File: config.mk
export PLATFORM = asap7
export DESIGN_NAME = automata_window_buffer
export DESIGN_NICKNAME = d
export VERILOG_FILES = /design/src/rtl/automata_window_buffer.sv
export SDC_FILE = /design/constraint.sdc
export NUM_CORES = 1
export LEC_CHECK = 0
export BUFFER_PORTS_ARGS = -buffer_cell BUFx2_ASAP7_75t_R
export CAP_MARGIN = 20
export CORE_MARGIN = 1
export CORE_UTILIZATION = 30
export CORNER = TC
export DETAILED_ROUTE_END_ITERATION = 7
export GPL_TIMING_DRIVEN = 0
export HOLD_SLACK_MARGIN = 3.0
export PLACE_DENSITY = 0.57
export SYNTH_ARGS = -nofsm -noshare
export SYNTH_HDL_FRONTEND = slang
export SYNTH_SLANG_ARGS = --single-unit
export TNS_END_PERCENT = 5
File: constraint.sdc
# times in ps, capacitances in fF
create_clock -name clk -period 570 [get_ports clk]
set_input_delay 28.5 -clock clk [delete_from_list [all_inputs] [get_ports clk]]
set_output_delay 28.5 -clock clk [all_outputs]
set_load 5 [all_outputs]
File: src/rtl/automata_window_buffer.sv
// -----------------------------------------------------------------------------
// automata_window_buffer
//
// Takes one cellular-automaton row as CHUNKS_PER_ROW chunks of CHUNK_W cells.
// For each chunk it emits one window made of the chunk plus HALO neighbour
// cells on each side. Halo cells that fall outside the row edges are filled
// with PAD_VAL. The window for chunk j can only be built once chunk j+1 has
// arrived, because its right halo comes from that chunk. The window for the
// final chunk is therefore produced internally in the DRAIN state.
//
// Ports
//   clk        rising-edge clock
//   clear      asynchronous active-high reset
//   flush      synchronous abort of the current row (wins over handshakes)
//   in_valid   in_data is valid
//   in_ready   the buffer accepts in_data this cycle
//   in_data    one chunk; the MSB is the earliest (left-most) cell
//   out_valid  out_data and the flags are valid
//   out_ready  the consumer takes the window
//   out_data   {left halo, centre chunk, right halo}, MSB first
//   out_first  the window is chunk 0 of the row
//   out_last   the window is chunk CHUNKS_PER_ROW-1 of the row
// -----------------------------------------------------------------------------
module automata_window_buffer #(
    parameter int   CHUNK_W        = 20,
    parameter int   HALO           = 1,
    parameter int   CHUNKS_PER_ROW = 32,
    parameter logic PAD_VAL        = 1'b0
) (
    input  logic                      clk,
    input  logic                      clear,
    input  logic                      flush,
    input  logic                      in_valid,
    output logic                      in_ready,
    input  logic [CHUNK_W-1:0]        in_data,
    output logic                      out_valid,
    input  logic                      out_ready,
    output logic [CHUNK_W+2*HALO-1:0] out_data,
    output logic                      out_first,
    output logic                      out_last
);

    localparam int               COL_W    = (CHUNKS_PER_ROW > 1) ? $clog2(CHUNKS_PER_ROW) : 1;
    localparam logic [COL_W-1:0] LAST_COL = COL_W'(CHUNKS_PER_ROW - 1);
    localparam logic [HALO-1:0]  PAD_HALO = {HALO{PAD_VAL}};
    localparam bit               SINGLE   = (CHUNKS_PER_ROW == 1);

    typedef enum logic [1:0] {EMPTY, HOLD, DRAIN} state_t;

    state_t             state, state_nxt;
    logic [COL_W-1:0]   col;
    logic [CHUNK_W-1:0] hold;   // centre chunk whose window still lacks a right halo
    logic [HALO-1:0]    lh;     // left halo for the window of hold
    logic               free;
    logic               in_acc;
    logic               out_acc;

    // The output register can take a new window when it is empty or is
    // being emptied this cycle.
    assign free    = !out_valid || out_ready;
    assign in_acc  = in_valid && in_ready;
    assign out_acc = out_valid && out_ready;

    always_comb begin
        in_ready  = 1'b0;
        state_nxt = state;
        case (state)
            EMPTY: begin
                in_ready = 1'b1;
                if (in_acc) state_nxt = SINGLE ? DRAIN : HOLD;
            end
            HOLD: begin
                in_ready = free;
                if (in_acc && (col == LAST_COL)) state_nxt = DRAIN;
            end
            DRAIN: begin
                if (free) state_nxt = EMPTY;
            end
            default: state_nxt = EMPTY;
        endcase
        if (flush) state_nxt = EMPTY;
    end

    always_ff @(posedge clk or posedge clear) begin
        if (clear) begin
            state     <= EMPTY;
            col       <= '0;
            hold      <= '0;
            lh        <= '0;
            out_valid <= 1'b0;
            out_data  <= '0;
            out_first <= 1'b0;
            out_last  <= 1'b0;
        end else if (flush) begin
            // Abort the row: any handshake seen in this cycle is discarded.
            state     <= EMPTY;
            col       <= '0;
            out_valid <= 1'b0;
            out_first <= 1'b0;
            out_last  <= 1'b0;
        end else begin
            state <= state_nxt;
            if (out_acc) out_valid <= 1'b0;
            case (state)
                EMPTY: begin
                    // Chunk 0 only primes the buffer; its window needs chunk 1.
                    if (in_acc) begin
                        hold <= in_data;
                        lh   <= PAD_HALO;
                        col  <= COL_W'(1);
                    end
                end
                HOLD: begin
                    if (in_acc) begin
                        out_data  <= {lh, hold, in_data[CHUNK_W-1 -: HALO]};
                        out_valid <= 1'b1;
                        out_first <= (col == COL_W'(1));
                        out_last  <= 1'b0;
                        lh        <= hold[HALO-1:0];
                        hold      <= in_data;
                        if (col != LAST_COL) col <= col + COL_W'(1);
                    end
                end
                DRAIN: begin
                    // The last chunk has no successor; its right halo is padding.
                    if (free) begin
                        out_data  <= {lh, hold, PAD_HALO};
                        out_valid <= 1'b1;
                        out_last  <= 1'b1;
                        out_first <= SINGLE;
                        col       <= '0;
                    end
                end
                default: ;
            endcase
        end
    end

endmodule

File: asap7_excerpts/config.mk
# From asap7/config.mk (excerpt)
# The design's config.mk overrides what is set with ?=.
export DONT_USE_CELLS          = *x1p*_ASAP7* *xp*_ASAP7*
export DONT_USE_CELLS          += SDF* ICG*
export IO_PLACER_H             ?= M4
export IO_PLACER_V             ?= M5
export PLACE_DENSITY ?= 0.60
export MIN_ROUTING_LAYER       ?= M2
export MIN_CLK_ROUTING_LAYER   ?= M4
export MAX_ROUTING_LAYER       ?= M7
File: asap7_excerpts/tech.lef
# From asap7/lef/asap7_tech_1x_201209.lef (excerpt)
LAYER M2
  TYPE ROUTING ;
  DIRECTION HORIZONTAL ;
  WIDTH 0.018 ;
  PITCH 0.045 0.036 ;
END M2
LAYER M3
  TYPE ROUTING ;
  DIRECTION VERTICAL ;
  PITCH 0.036 ;
  WIDTH 0.018 ;
END M3
LAYER M4
  TYPE ROUTING ;
  DIRECTION HORIZONTAL ;
  PITCH 0.048 ;
  WIDTH 0.024 ;
END M4
LAYER M5
  TYPE ROUTING ;
  DIRECTION VERTICAL ;
  PITCH 0.048 ;
  WIDTH 0.024 ;
END M5
LAYER M6
  TYPE ROUTING ;
  DIRECTION HORIZONTAL ;
  PITCH 0.064 ;
  WIDTH 0.032 ;
END M6
LAYER M7
  TYPE ROUTING ;
  DIRECTION VERTICAL ;
  PITCH 0.064 ;
  WIDTH 0.032 ;
  TYPE ROUTING ;
  DIRECTION VERTICAL ;
END M7
# From asap7/lef/asap7sc7p5t_28_R_1x_220121a.lef (excerpt)
SITE asap7sc7p5t
  CLASS CORE ;
  SIZE 0.054 BY 0.270 ;
END asap7sc7p5t
File: asap7_excerpts/setRC.tcl
# From asap7/setRC.tcl (excerpt)
# kohm/um and fF/um, for estimates until the routed wires are extracted.
set_layer_rc -layer M2 -resistance 4.62311E-02 -capacitance 1.84542E-01
set_layer_rc -layer M3 -resistance 3.63251E-02 -capacitance 1.53955E-01
set_layer_rc -layer M4 -resistance 2.03083E-02 -capacitance 1.89434E-01
set_layer_rc -layer M5 -resistance 1.93005E-02 -capacitance 1.71593E-01
set_layer_rc -layer M6 -resistance 1.18619E-02 -capacitance 1.76146E-01
set_layer_rc -layer M7 -resistance 1.25311E-02 -capacitance 1.47030E-01
set_wire_rc -signal -resistance 3.23151E-02 -capacitance 1.73323E-01
set_wire_rc -clock -resistance 5.13971E-02 -capacitance 1.44549E-01
File: asap7_excerpts/cells.lib
/* An excerpt, not the whole library; the values are those that the flow read. Cells: for some kinds
   of gate, the type with the most instances after synthesis of run 1. Some cells of the worst setup
   path after layout of run 1 are included. Delay tables are given for some arcs of that path. The
   other tables are samples, cut to their first index points. Units and nominal conditions, the same
   in each file, are given once. Other cells, attributes and tables are omitted. */
/* asap7/lib/NLDM/asap7sc7p5t_INVBUF_RVT_TT_nldm_220122.lib.gz */
library (asap7sc7p5t_INVBUF_RVT_TT_nldm_211120) {
  delay_model : table_lookup;
  capacitive_load_unit (1,ff);
  leakage_power_unit : "1pW";
  time_unit : "1ps";
  voltage_unit : "1V";
  nom_temperature : 25;
  nom_voltage : 0.7;
  operating_conditions (PVT_0P7V_25C) {
    process : 1;
    temperature : 25;
    voltage : 0.7;
  }
  lu_table_template (delay_template_7x7_x1) {
    variable_1 : input_net_transition;
    variable_2 : total_output_net_capacitance;
  }
  cell (BUFx6f_ASAP7_75t_R) {
    area : 0.1458;
    pin (Y) {
      direction : output;
      function : "A";
      max_capacitance : 184.32;
      timing () {
        related_pin : "A";
        timing_sense : positive_unate;
        timing_type : combinational;
        cell_fall (delay_template_7x7_x1) {
          index_1 ("5, 10, 20, 40, 80, 160, 320");
          index_2 ("2.88, 5.76, 11.52, 23.04, 46.08, 92.16, 184.32");
          values ( \
            "15.8558, 18.1043, 21.8641, 28.5753, 41.4033, 66.7055, 117.228", \
            "17.6858, 19.9362, 23.7036, 30.4251, 43.2495, 68.5685, 119.083", \
            "21.2604, 23.4789, 27.2467, 33.9522, 46.7578, 72.028, 122.543", \
            "27.2737, 29.6023, 33.501, 40.2615, 53.0502, 78.4474, 128.971", \
            "35.5785, 38.1133, 42.1747, 49.1103, 61.9839, 87.2891, 137.748", \
            "46.8189, 49.6562, 54.0969, 61.3466, 74.2953, 99.6163, 150.213", \
            "62.2754, 65.5446, 70.569, 78.3292, 91.6669, 116.761, 167" \
          );
        }
      }
    }
    pin (A) {
      direction : input;
      capacitance : 1.20287;
    }
  }
  cell (INVx1_ASAP7_75t_R) {
    area : 0.04374;
    leakage_power () {
      value : 51.1588;
    }
    pin (Y) {
      direction : output;
      function : "!A";
      max_capacitance : 46.08;
    }
    pin (A) {
      direction : input;
      capacitance : 0.619928;
    }
  }
}
/* asap7/lib/NLDM/asap7sc7p5t_SEQ_RVT_TT_nldm_220123.lib */
library (asap7sc7p5t_SEQ_RVT_TT_nldm_220123) {
  power_lut_template (passive_power_template_7x1) {
    variable_1 : input_transition_time;
  }
  cell (DFFASRHQNx1_ASAP7_75t_R) {
    area : 0.37908;
    leakage_power () {
      value : 288.555;
    }
    pin (QN) {
      direction : output;
      function : "IQN";
      max_capacitance : 46.08;
    }
    pin (CLK) {
      direction : input;
      capacitance : 0.462899;
      internal_power () {
        when : "(!D * !RESETN * !SETN * !QN)";
        rise_power (passive_power_template_7x1) {
          index_1 ("5, 10");
          values ( \
            "0.267014, 0.264108" \
          );
        }
      }
    }
    pin (D) {
      direction : input;
      capacitance : 0.561679;
    }
    pin (RESETN) {
      direction : input;
      capacitance : 0.73979;
    }
    pin (SETN) {
      direction : input;
      capacitance : 1.07945;
    }
    ff (IQN,IQNN) {
      clear : "!SETN";
      clocked_on : "CLK";
      next_state : "!D";
      preset : "!RESETN";
    }
  }
}
/* asap7/lib/NLDM/asap7sc7p5t_SIMPLE_RVT_TT_nldm_211120.lib.gz */
library (asap7sc7p5t_SIMPLE_RVT_TT_nldm_211120) {
  lu_table_template (delay_template_7x7_x1) {
    variable_1 : input_net_transition;
    variable_2 : total_output_net_capacitance;
  }
  cell (AND2x2_ASAP7_75t_R) {
    area : 0.08748;
    leakage_power () {
      value : 149.786;
    }
    pin (Y) {
      direction : output;
      function : "(A * B)";
      max_capacitance : 92.16;
    }
    pin (A) {
      direction : input;
      capacitance : 0.483326;
    }
    pin (B) {
      direction : input;
      capacitance : 0.526322;
    }
  }
  cell (OR2x2_ASAP7_75t_R) {
    area : 0.08748;
    pin (Y) {
      direction : output;
      function : "(A) + (B)";
      max_capacitance : 92.16;
      timing () {
        related_pin : "A";
        timing_sense : positive_unate;
        timing_type : combinational;
        cell_fall (delay_template_7x7_x1) {
          index_1 ("5, 10, 20, 40, 80, 160, 320");
          index_2 ("1.44, 2.88, 5.76, 11.52, 23.04, 46.08, 92.16");
          values ( \
            "23.2918, 26.7255, 32.4017, 42.4112, 61.4513, 99.0137, 173.956", \
            "24.6665, 28.09, 33.7801, 43.8243, 62.8844, 100.444, 175.38", \
            "27.2694, 30.695, 36.3814, 46.4346, 65.4767, 103.042, 177.969", \
            "31.9169, 35.3714, 41.1203, 51.1075, 70.1353, 107.706, 182.579", \
            "38.7276, 42.3863, 48.3044, 58.5858, 77.6791, 115.239, 190.132", \
            "48.0485, 51.9842, 58.2556, 68.774, 88.0652, 125.72, 200.74", \
            "60.8858, 65.2665, 72.0401, 82.9915, 102.564, 140.017, 214.952" \
          );
        }
      }
    }
    pin (A) {
      direction : input;
      capacitance : 0.506717;
    }
    pin (B) {
      direction : input;
      capacitance : 0.520764;
    }
  }
}
Word-level counts from Yosys, hierarchy flattened
Cells that the tools add are included.

storage, ports and cells
  input port bits = 25
  bits in latches = 0
  register bits after elaboration = 53
  memories kept = 0
  logic and storage cells = 70
  ROM bits = 0
  output and inout port bits = 26
  RAM bits = 0

cells by class
  div/mod/pow operators = 0
  reductions and logical operators = 17
  multipliers = 0
  multiplexer cells = 30
  $add $sub $neg = 1
  bitwise operators = 1
  order comparisons = 0
  eq/ne operators = 13
  shift operators = 0

operators with widths
  kind                 number
  $mux 22              2
  $pmux 22 s2          1
  $mux 5               5
  $ne 3x3->1 const B   5
  $pmux 5 s3           1
  $mux 1               11
  $pmux 1 s2           5
  $reduce_and 3->1     3
  $mux 2               4
  $reduce_and 4->1     2
  $ne 2x2->1 const B   3
  $pmux 2 s3           1
  $add 5x1->5 const B  1
  $eq 5x1->1 const B   1
  $eq 5x5->1 const B   1
  $ne 5x5->1 const B   1
  $reduce_and 5->1     1
  $reduce_bool 2->1    2
  $reduce_bool 4->1    1
  $logic_and 1x1->1    3
  $reduce_bool 3->1    1
  $eq 2x1->1 const B   1
  $eq 2x2->1 const B   1
  $logic_not 2->1      1
  4 further kinds      4

Logic depth before layout (Yosys ltp)
Gate-level depths: netlist of run 1.

  depth in word-level cells = 8
  mapped depth = 7
  mapped depth without buffers = 5

Least setup slack after synthesis of run 1
Ideal clock, no wire load.

  path type = reg2reg
  start = reg out_valid
  end = reg col[1]
  setup slack = 308.6 ps
  arrival = 233.2 ps
  path buffers = 1
  library setup time = 28.2 ps
  clock period less this slack = 261.4 ps
  cell stages (with the launch flop) = 7
  data required time = 541.8 ps
  cell sequence = DFFASRHQNx1 > OR2x2 > OR3x2 > AO21x1 > BUFx6f > AND5x1 > AOI211x1

on the way
  word-level cells in the longest chain between the ends = 6
  elaborated cells on any way between the ends = 8
  classes of those cells = eq/ne (3); mux (1); reduce/logical (4)

RTL lines
  element                              line  text
  start, declared                      36    output logic out_valid,
  start signal, assigned               90    out_valid <= 1'b0;
  start signal, assigned               98    out_valid <= 1'b0;
  start signal, assigned               103   if (out_acc) out_valid <= 1'b0;
  $logic_not 1->1 *                    60    assign free = !out_valid || out_ready;
  $logic_or 1x1->1 *                   60
  $pmux 1 s2                           67    case (state)
  $logic_and 1x1->1                    61    assign in_acc = in_valid && in_ready;
  $ne 3x3->1 (no source line)          -
  $reduce_and 5->1 (no source line) *  -
  end signal, assigned                 121   if (col != LAST_COL) col <= col + COL_W'(1);
  end, declared                        51    logic [COL_W-1:0] col;

Mark *: on every way between the ends. The rest lies on a longest branch, timed or not.
A chain may end at the register's enable or synchronous reset.

Final worst setup path of run 1
Same ends and word-level chain as after synthesis.

The excerpt's cells in the synthesized netlist of run 1
cells by type
  cell type         number  area of all instances (µm²)
  DFFASRHQNx1       53      20.091
  INVx1             31      1.356
  AND2x2            27      2.362
  BUFx6f            2       0.292
  OR2x2             2       0.175
  other types (26)  129     13.137
  total             244     37.412

Slew, load and delay along the final worst setup path of run 1
Loads are pin plus wire capacitance. Wire resistance can move a delay away from a plain table lookup.

launch
  path type = reg2reg
  launch clock arrival = 58.8 ps

arc by arc
  cell type    arc        edges         input wire delay (ps)  input transition (ps)  output load (fF)  arc delay (ps)
  DFFASRHQNx1  CLK -> QN  rise -> fall  0.0                    30.1                   3.19              76.4
  OR2x2        A -> Y     fall -> fall  0.4                    40.9                   3.62              36.8
  OR3x2        C -> Y     fall -> fall  0.6                    19.7                   5.32              47.7
  AO21x1       A1 -> Y    fall -> fall  0.5                    29.3                   1.29              29.4
  BUFx6f       A -> Y     fall -> fall  0.1                    14.0                   8.74              22.8
  AND5x1       D -> Y     fall -> fall  1.5                    16.3                   0.97              27.0
  AOI211x1     B -> Y     fall -> rise  0.1                    10.8                   0.61              13.7

at the end point
  arrival = 315.8 ps
  data required time = 610.3 ps
  setup slack = 294.5 ps

==> metrics, run 1 <==
status finished, final reports clean; Final period util 0.483; hold path depth 3; leakage 0.0339 uW; Yosys warning total 1; final worst slack 295 ps; register bit total from synthesis 53; crit path to col[1]; post-synthesis sequential area ratio 0.537; clock tree buffer depth 2; slowest cell delay on critical path 76 ps; R2R cell count 6; critical path cell sequence OR2x2 -> OR3x2 -> AO21x1 -> BUFx6f -> AND5x1 -> AOI211x1; Starting Density 0.304; highest net fanout along the worst path 9; drc violations 0; Avg WL per Cell 1.52 um; Area Overhead vs Synth 32.2%; critical path depth 6; initial DRC count 43; critical path required time 610 ps; syn_area_per_cell 0.153 sq um; PortBufs 49; number of diodes 0; clk_skew 4.20 ps; Critical Path Source out_valid; dpl cells 428; Worst setup SP type register; r2r endpoint col[1]; unrepaired setup endpoints after global routing no; via count 2,644; CTS H-tree depth 2; Top Metal Used M5; Peak Freq 3630 MHz; Max Cap Violations 0; Sink Count 53; r2r startpoint out_valid; HP Class input pin to register; Buf/Inv on CP 1; vias in the first global route 2,529; Root Driver BUFx4; min Tclk post-route 275 ps; PwrDens 6510 nW/um^2; GRT overflow 0; Total GRT Usage 0.0511; flop-to-flop setup slack 295 ps; clk slew on worst S/H paths 30 ps; Arr. time, crit path 316 ps; width of the die 13.2 um; slew margin rel. 0.590; post-route setup TNS 0 ps; total CTS buffers 5; hpwl dp 509 um; Crit-path slowest cell DFFASRHQNx1; core area 123 sq um; Slew Viols, Final 0; delay-heaviest family, CP simple AND/OR/NAND/NOR gates; routability cong. 0.497; M3 routed WL 349 um; wire length on M2 292 um; peak supply drop 0.00259 V; CTS tree done; Ports 51; total wire length 719 um; M4 WL 43 um; ratio of cells with drive above 1 in the final layout 0.436; Synth Cell Area 37.4 sq um; DR pass1 iterations 2; Clk Latency, worst-skew pair 59 ps; Layout Cells excl Fill 472; Worst Setup Slack post-DPL 297 ps; largest net degree at the start of global routing 28; Antenna Nets Post-Route 0; Core Rows 41; chip height 13.2 um; DIE AREA 173 sq um; Critical Path Sink Type register; critical path class register to register; Post-CTS Setup Repair Bufs 0; # setup viols final 0; Netlist cell types 31; synthesized instance count 244; worst slew pin tran 131 ps; total power 322 uW; nets 414; Final Hold Viols 0; hold path startpoint in_data[10]; drt via density 5.60; first-pass GRT wire length 1.17 mm
## cell type report
cell class                 count  area (sq um)
timing repair buffer          86          6.52
inverter                      34          1.56
tap                           82          2.39
multi-input combinational    144          14.7
tie                           53          2.32
clock buffer                   6         0.714
clock inverter                 2         0.146
fill                         632          73.7
sequential                    53          20.1
buffer                        12          1.05
## worst min path at each step
stage	slack [ps]	end
6_report	6	hold[10]
5_1_grt	3	hold[14]
4_1_cts	3	hold[3]
3_5_place_dp	52	state[1]
3_3_place_gp	53	state[1]
2_1_floorplan	39	hold[0]
## flip-flops by register name, summed over array words and instances, names as in the netlist
name       cells
col            5
state          2
lh             1
out_first      1
out_last       1
hold          20
out_valid      1
out_data      22
## per-layer routing
layer,vias up,track usage
M1,1030,-
M2,1459,0.116
M3,116,0.100
M4,39,0.0164
M5,0,0.0186
M6,0,0
M7,-,0
## cell usage in the layout (no fill, tap or decap), drive strengths merged
| cell type | n |
|---|---|
| BUF | 104 |
| DFFASRHQN | 53 |
| TIEHI | 53 |
| INV | 36 |
| AND2 | 28 |
| AOI21 | 24 |
| OA21 | 24 |
| NAND2 | 22 |
| AO21 | 10 |
| OR3 | 7 |
| AND3 | 5 |
| OAI21 | 5 |
| AND5 | 4 |
| OR2 | 3 |
| OR4 | 2 |
| AOI22 | 2 |
| AND4 | 2 |
| OR5 | 1 |
| OA211 | 1 |
| AOI211 | 1 |
| AOI221 | 1 |
| NAND3 | 1 |
| NOR2 | 1 |
## worst register-to-register path: cells and delay by family, from the launching register on
| family | cells | stage delay (ps) |
|---|---|---|
| compound gates | 2 | 44 |
| flops | 1 | 76 |
| buf+inv | 1 | 23 |
| simple gates | 3 | 114 |
## where the power goes
group | internal, uW | switching [uW] | total [uW]
combinational | 53.4 | 66.8 | 120
sequential | 126 | 14.9 | 141
clock | 24.8 | 35.9 | 60.7
total | 204 | 118 | 322
## repair_timing
item,4_1_cts,5_1_grt
endpoints found under the hold margin,50,8
hold buffers,28,8
resized for setup,0,0
## cells in the mapped netlist
cell type,instances,share of area
OAI21x1,5,0.016
INVx1,31,0.036
AND5x1,4,0.012
NAND3x2,1,0.0078
NOR2x1,1,0.0023
INVx2,2,0.0031
AND3x1,5,0.012
AOI22x1,2,0.0078
OR4x1,2,0.0055
OA21x2,24,0.065
INVx3,1,0.0019
AND2x2,27,0.063
OR2x2,2,0.0047
OR5x1,1,0.0031
DFFASRHQNx1,53,0.54
BUFx2,8,0.016
BUFx6f,2,0.0078
NAND2x1,22,0.051
OA211x2,1,0.0031
AND2x4,1,0.0039
OR3x2,2,0.0055
AOI211x1,1,0.0047
BUFx3,2,0.0047
AOI221x1,1,0.0055
AND4x2,1,0.0031
AOI21x1,24,0.075
AND4x1,1,0.0027
TIEHIx1,1,0.0012
OR3x1,5,0.012
OR2x4,1,0.0031
AO21x1,10,0.023
## cell families (layout without fill, tap and decap cells)
family,Yosys count,count (layout),synth area share
AO/OA/AOI/OAI,68,68,0.200
buffers and inverters,46,140,0.0694
flip-flops,53,53,0.537
other,1,53,0.00117
AND/OR/NAND/NOR,76,76,0.192
## metrics by stage
step                instance area, sq um  hold WS (ps)  utilization
floorplan                           39.7          39.2            -
global placement                    45.7          52.9        0.371
detailed placement                  46.0          52.5        0.373
CTS                                 48.9          3.20        0.397
global route                        49.5          3.09        0.402
finish                              49.5          5.50        0.402
Note: power is estimated with default switching activity, not from simulation.
==> inputs of run 2 (changes only) <==
--- a/config.mk
+++ b/config.mk
@@ -13,7 +13,7 @@
 export DETAILED_ROUTE_END_ITERATION = 7
 export GPL_TIMING_DRIVEN = 0
 export HOLD_SLACK_MARGIN = 3.0
-export PLACE_DENSITY = 0.57
+export PLACE_DENSITY = 0.58
 export SYNTH_ARGS = -nofsm -noshare
 export SYNTH_HDL_FRONTEND = slang
 export SYNTH_SLANG_ARGS = --single-unit
==> constraint.sdc (replaced) <==
# times in ps, capacitances in fF
create_clock -name clk -period 250 [get_ports clk]
set_input_delay 12.5 -clock clk [delete_from_list [all_inputs] [get_ports clk]]
set_output_delay 12.5 -clock clk [all_outputs]
set_load 5 [all_outputs]
==> metrics, run 2 (synthesis results as in run 1) <==
status finished with violations; violated checks setup timing; fillers 636; most common library cell in the layout ignoring fill and taps BUFx2; final worst slack -6.87 ps; dpl cells 428; Clk Latency, worst-skew pair 59 ps; Core Rows 41; Area Overhead vs Synth 40.2%; Critical Path Sink Type register; min Tclk post-route 257 ps; core area 123 sq um; ratio of cells with drive above 1 in the final layout 0.482; critical path required time 291 ps; vias in the first global route 2,745; Final period util 1.03; Avg WL per Cell 1.50 um; GRT overflow 0; # setup viols final 14; M3 Track Usage GR 0.112; drc violations 0; number of diodes 0; chip height 13.2 um; critical path class register to register; Largest regs out_data: 22 flops, hold: 20 flops, col: 5 flops; Arr. time, crit path 298 ps; hpwl dp 521 um; Critical Path Source col[1]; post-route setup TNS -24.0 ps; highest net fanout along the worst path 7; Final Hold Viols 0; width of the die 13.2 um; r2r startpoint col[1]; Layout Cells excl Fill 503; first-pass GRT wire length 1.27 mm; total wire length 753 um; Antenna Nets Post-Route 0; Largest Register out_data; drt via density 5.58; total CTS buffers 5; HP Class input pin to register; largest net degree at the start of global routing 28; Root Driver BUFx4; slew margin rel. 0.590; GR peak layer M2; Starting Density 0.304; Total GRT Usage 0.0553; PwrDens 14,300 nW/um^2; worst slew pin tran 131 ps; Peak Freq 3890 MHz; hold path startpoint in_data[9]; PortBufs 49; Slew Viols, Final 0; initial DRC count 37; max FFs per register 22; clock tree buffer depth 2; Sink Count 53; clk_skew 4.39 ps; CTS tree done; total power 748 uW; Ports 51; unrepaired setup endpoints after global routing yes; nets 445; M4 usage 0.0175; final hold slack 5.98 ps; most frequent cells in the layout BUFx2 (106), DFFASRHQNx1 (53), TIEHIx1 (53); leakage 0.0376 uW; Worst setup SP type register; Max Cap Violations 0; clk slew on worst S/H paths 29 ps; routability cong. 0.500; DR pass1 iterations 2; DIE AREA 173 sq um; flop-to-flop setup slack -7 ps; CTS H-tree depth 2; via count 2,807; GR Layer Usage M2 0.123; peak supply drop 0.00585 V
-- run 2: routing by layer --
metal	part of all wire	routed length, um
M7	0	0
M6	0	0
M5	0.040	30
M4	0.068	51
M3	0.50	374
M2	0.39	296
-- run 2: through the flow --
step / utilization / worst slack [ps] / instance area, sq um
3_5_place_dp: 0.376 / -20.2 / 46.3
6_report: 0.426 / -6.87 / 52.5
4_1_cts: 0.419 / -7.45 / 51.6
3_3_place_gp: 0.374 / -20.6 / 46.0
2_1_floorplan: - / -8.47 / 40.0
5_1_grt: 0.426 / -12.0 / 52.5
-- run 2: final cells by class --
class / count / area (sq um) / share of cell area
well taps: 82 / 2.39 / 0.0456
clock buffers: 6 / 0.714 / 0.0136
repair buffers: 117 / 8.95 / 0.171
inverters: 34 / 1.56 / 0.0297
multi-input cells: 144 / 15.0 / 0.287
flip-flops and latches: 53 / 20.1 / 0.383
plain buffers: 12 / 1.25 / 0.0239
tie cells: 53 / 2.32 / 0.0442
clock inverters: 2 / 0.146 / 0.00278
-- run 2: power by group --
group          switching [uW]  internal (uW)
registers                33.6            287
clock network            82.5           56.6
logic                     156            132
-- run 2: timing repair --
| action | 4_1_cts | 5_1_grt |
|---|---|---|
| setup buffers | 9 | 2 |
| pin swaps | 4 | 0 |
| hold buffers | 49 | 7 |
| hold endpoints to repair | 55 | 7 |
| setup endpoints to repair | 46 | 48 |
| gates resized for setup | 1 | 10 |
-- run 2: critical path, stage by stage, from the launching register on --
cell         delay [ps]
DFFASRHQNx1          84
OR5x1                58
AND2x2               31
AND3x1               19
OR3x1                32
AOI22x1              14
-- run 2: final timing paths --
path / to / cells after the start
worst max-delay path: col[0] / 5
worst min-delay path: hold[9] / 4
worst max register to register: col[0] / 5
worst min register to register: out_data[20] / 1
max in group asynchronous: hold[19] / 5
min in group asynchronous: out_data[13] / 4
==> inputs of run 3 (changes only) <==
--- a/config.mk
+++ b/config.mk
@@ -5,6 +5,7 @@
 export SDC_FILE = /design/constraint.sdc
 export NUM_CORES = 1
 export LEC_CHECK = 0
+export ABC_AREA = 1
 export BUFFER_PORTS_ARGS = -buffer_cell BUFx2_ASAP7_75t_R
 export CAP_MARGIN = 20
 export CORE_MARGIN = 1
==> metrics, run 3 <==
r2r startpoint state[0]; Largest regs out_data: 22 flops, hold: 20 flops, col: 5 flops; M4 WL 55 um; Root Driver BUFx4; top cells by count, synth INVx1 (61), DFFASRHQNx1 (53), NAND2x1 (37), OAI21x1 (35); number of diodes 0; flop-to-flop setup slack -11 ps; Area contributors post-synth DFFASRHQNx1 (50%), OAI21x1 (10%), NAND2x1 (8.1%), INVx1 (6.7%), AND3x1 (4.8%); R2R cell count 8; violated checks setup timing; highest net fanout along the worst path 10; Netlist cell types 25; delay-heaviest family, CP buffers and inverters; critical path class register to register; Yosys warning total 1; status finished with violations; critical path required time 290 ps; DR pass1 iterations 3; # setup viols final 29; GRT overflow 0; slew margin rel. 0.631; Critical Path Sink Type register; internal power 646 uW; Total GRT Usage 0.0570; Peak Freq 3830 MHz; clk_skew 4.86 ps; post-synth top area share 0.503; M4 usage 0.0141; Avg WL per Cell 1.47 um; sequential share of power 0.354; Crit-path slowest cell DFFASRHQNx1; drt via density 5.46; Worst setup SP type register; PortBufs 49; critical path cell sequence BUFx3 -> NAND2x2 -> AOI21x1 -> AOI21x1 -> NOR2x2 -> BUFx6f -> BUFx12f -> OAI21x1; vias in the first global route 2,976; final hold slack 8.65 ps; PwrDens 20,200 nW/um^2; Max Cap Violations 0; most common library cell in the layout ignoring fill and taps BUFx2; async set-reset flop share out of synthesis 1.00; HP Class input pin to async pin; ratio of cells with drive above 1 in the final layout 0.345; most frequent cells in the layout BUFx2 (99), INVx1 (58), DFFASRHQNx1 (53), TIEHIx1 (53), OAI21x1 (35); min Tclk post-route 261 ps; CTS H-tree depth 2; worst slew pin tran 118 ps; core area 130 sq um; Core Rows 42; Final period util 1.05; hpwl dp 558 um; GR peak layer M2; placed cell area 48.6 sq um; Largest Register out_data; Slew Viols, Final 0; M3 Track Usage GR 0.120; wire length on M2 309 um; clock network fraction of design power 0.115; power share of the combinational group 0.531; fillers 692; Clk Latency, worst-skew pair 60 ps; peak supply drop 0.00521 V; M3 routed WL 410 um; routability cong. 0.508; Most Frequent Cell on Critical Path AOI21x1; initial DRC count 68; Area Overhead vs Synth 40.2%; Buf/Inv on CP 3; width of the die 13.5 um; max FFs per register 22; first-pass GRT wire length 1.34 mm; Antenna Nets Post-Route 0; nets 489; post-synth top area cell DFFASRHQNx1; synthesized instance count 284; final worst slack -11.3 ps; drc violations 0; ys flop type DFFASRHQNx1; Starting Density 0.306; Worst Setup Slack post-DPL -46.1 ps; Synth Cell Area 39.9 sq um; via count 2,993; Sink Count 53; GR Layer Usage M2 0.125; slowest cell delay on critical path 70 ps; count leader, synth INVx1; chip height 13.5 um; Sw Ratio 0.430; post-route setup TNS -203 ps; total CTS buffers 5; unrepaired setup endpoints after global routing yes; total wire length 807 um; largest net degree at the start of global routing 31; DIE AREA 183 sq um; r2r endpoint out_data[16]; post-synthesis sequential area ratio 0.503; final instance area 56.0 sq um; Arr. time, crit path 301 ps; clk slew on worst S/H paths 30 ps; register bit total from synthesis 53; Final Hold Viols 0; Net Sw Power 487 uW; syn_area_per_cell 0.141 sq um; clock tree buffer depth 2; leakage 0.0397 uW; CTS tree done; Ports 51
==> run 3: cell families (layout without fill, tap and decap cells) <==
| group | count (synthesis) | count (layout) | synth area share |
|---|---|---|---|
| buffers and inverters | 75 | 203 | 0.101 |
| AOI/OAI and AO/OA | 66 | 66 | 0.176 |
| and+or+nand+nor | 88 | 88 | 0.215 |
| other | 1 | 53 | 0.00110 |
| DFF | 53 | 53 | 0.503 |
| xor gates and xnor gates | 1 | 1 | 0.00402 |
==> run 3: per-stage QoR <==
step | instances | util | total power [uW]
6_report | 548 | 0.429 | 1130
5_1_grt | 548 | 0.429 | 1180
4_1_cts | 543 | 0.424 | 1120
3_5_place_dp | 470 | 0.373 | 915
3_3_place_gp | 469 | 0.370 | 910
2_1_floorplan | 336 | - | 809
==> run 3: worst max-delay path by stage <==
stage                        start            to  slack [ps]  cells after the start
after detailed placement  state[0]  out_data[16]         -46                      6
after floorplan           state[0]      state[0]         -24                      7
after CTS                 state[0]   out_data[2]         -10                      8
final                     state[0]  out_data[16]         -11                      8
after global routing      state[0]   out_data[8]         -22                      8
after global placement    state[0]  out_data[16]         -43                      6
==> run 3: metal layers <==
layer / vias to the layer above / part of all wire
M2: 1630 / 0.38
M1: 1186 / -
M7: - / 0
M4: 37 / 0.068
M5: 0 / 0.040
M6: 0 / 0
M3: 140 / 0.51
==> run 3: power by group through the flow <==
stage | Combinational, uW | Sequential [uW] | Clock, uW
after floorplan | 402 | 407 | 0
after global placement | 497 | 413 | 0
after detailed placement | 502 | 414 | 0
after CTS | 586 | 402 | 134
after global routing | 633 | 407 | 140
final | 602 | 401 | 131
==> run 3: final cells by class <==
| class | instances | area, sq um | area share |
|---|---|---|---|
| sequential | 53 | 20.1 | 0.359 |
| multi-input combinational | 155 | 16.3 | 0.291 |
| timing repair buffer | 121 | 9.61 | 0.172 |
| inverter | 63 | 2.84 | 0.0508 |
| tap | 84 | 2.45 | 0.0437 |
| tie | 53 | 2.32 | 0.0414 |
| buffer | 12 | 1.65 | 0.0294 |
| clock buffer | 6 | 0.685 | 0.0122 |
| clock inverter | 1 | 0.0875 | 0.00156 |
==> run 3: repair_timing <==
item / CTS / global route
hold endpoints to repair: 47 / 0
setup buffers: 17 / 5
resized for setup: 19 / 4
endpoints found under the setup margin: 48 / 52
hold buffers: 47 / 0
cloned: 2 / 0
pin swaps: 9 / 6
==> run 3: worst register-to-register path: stages, from the launching register on <==
cell	delay, ps
DFFASRHQNx1	70
BUFx3	29
NAND2x2	14
AOI21x1	19
AOI21x1	25
NOR2x2	21
BUFx6f	25
BUFx12f	21
OAI21x1	18
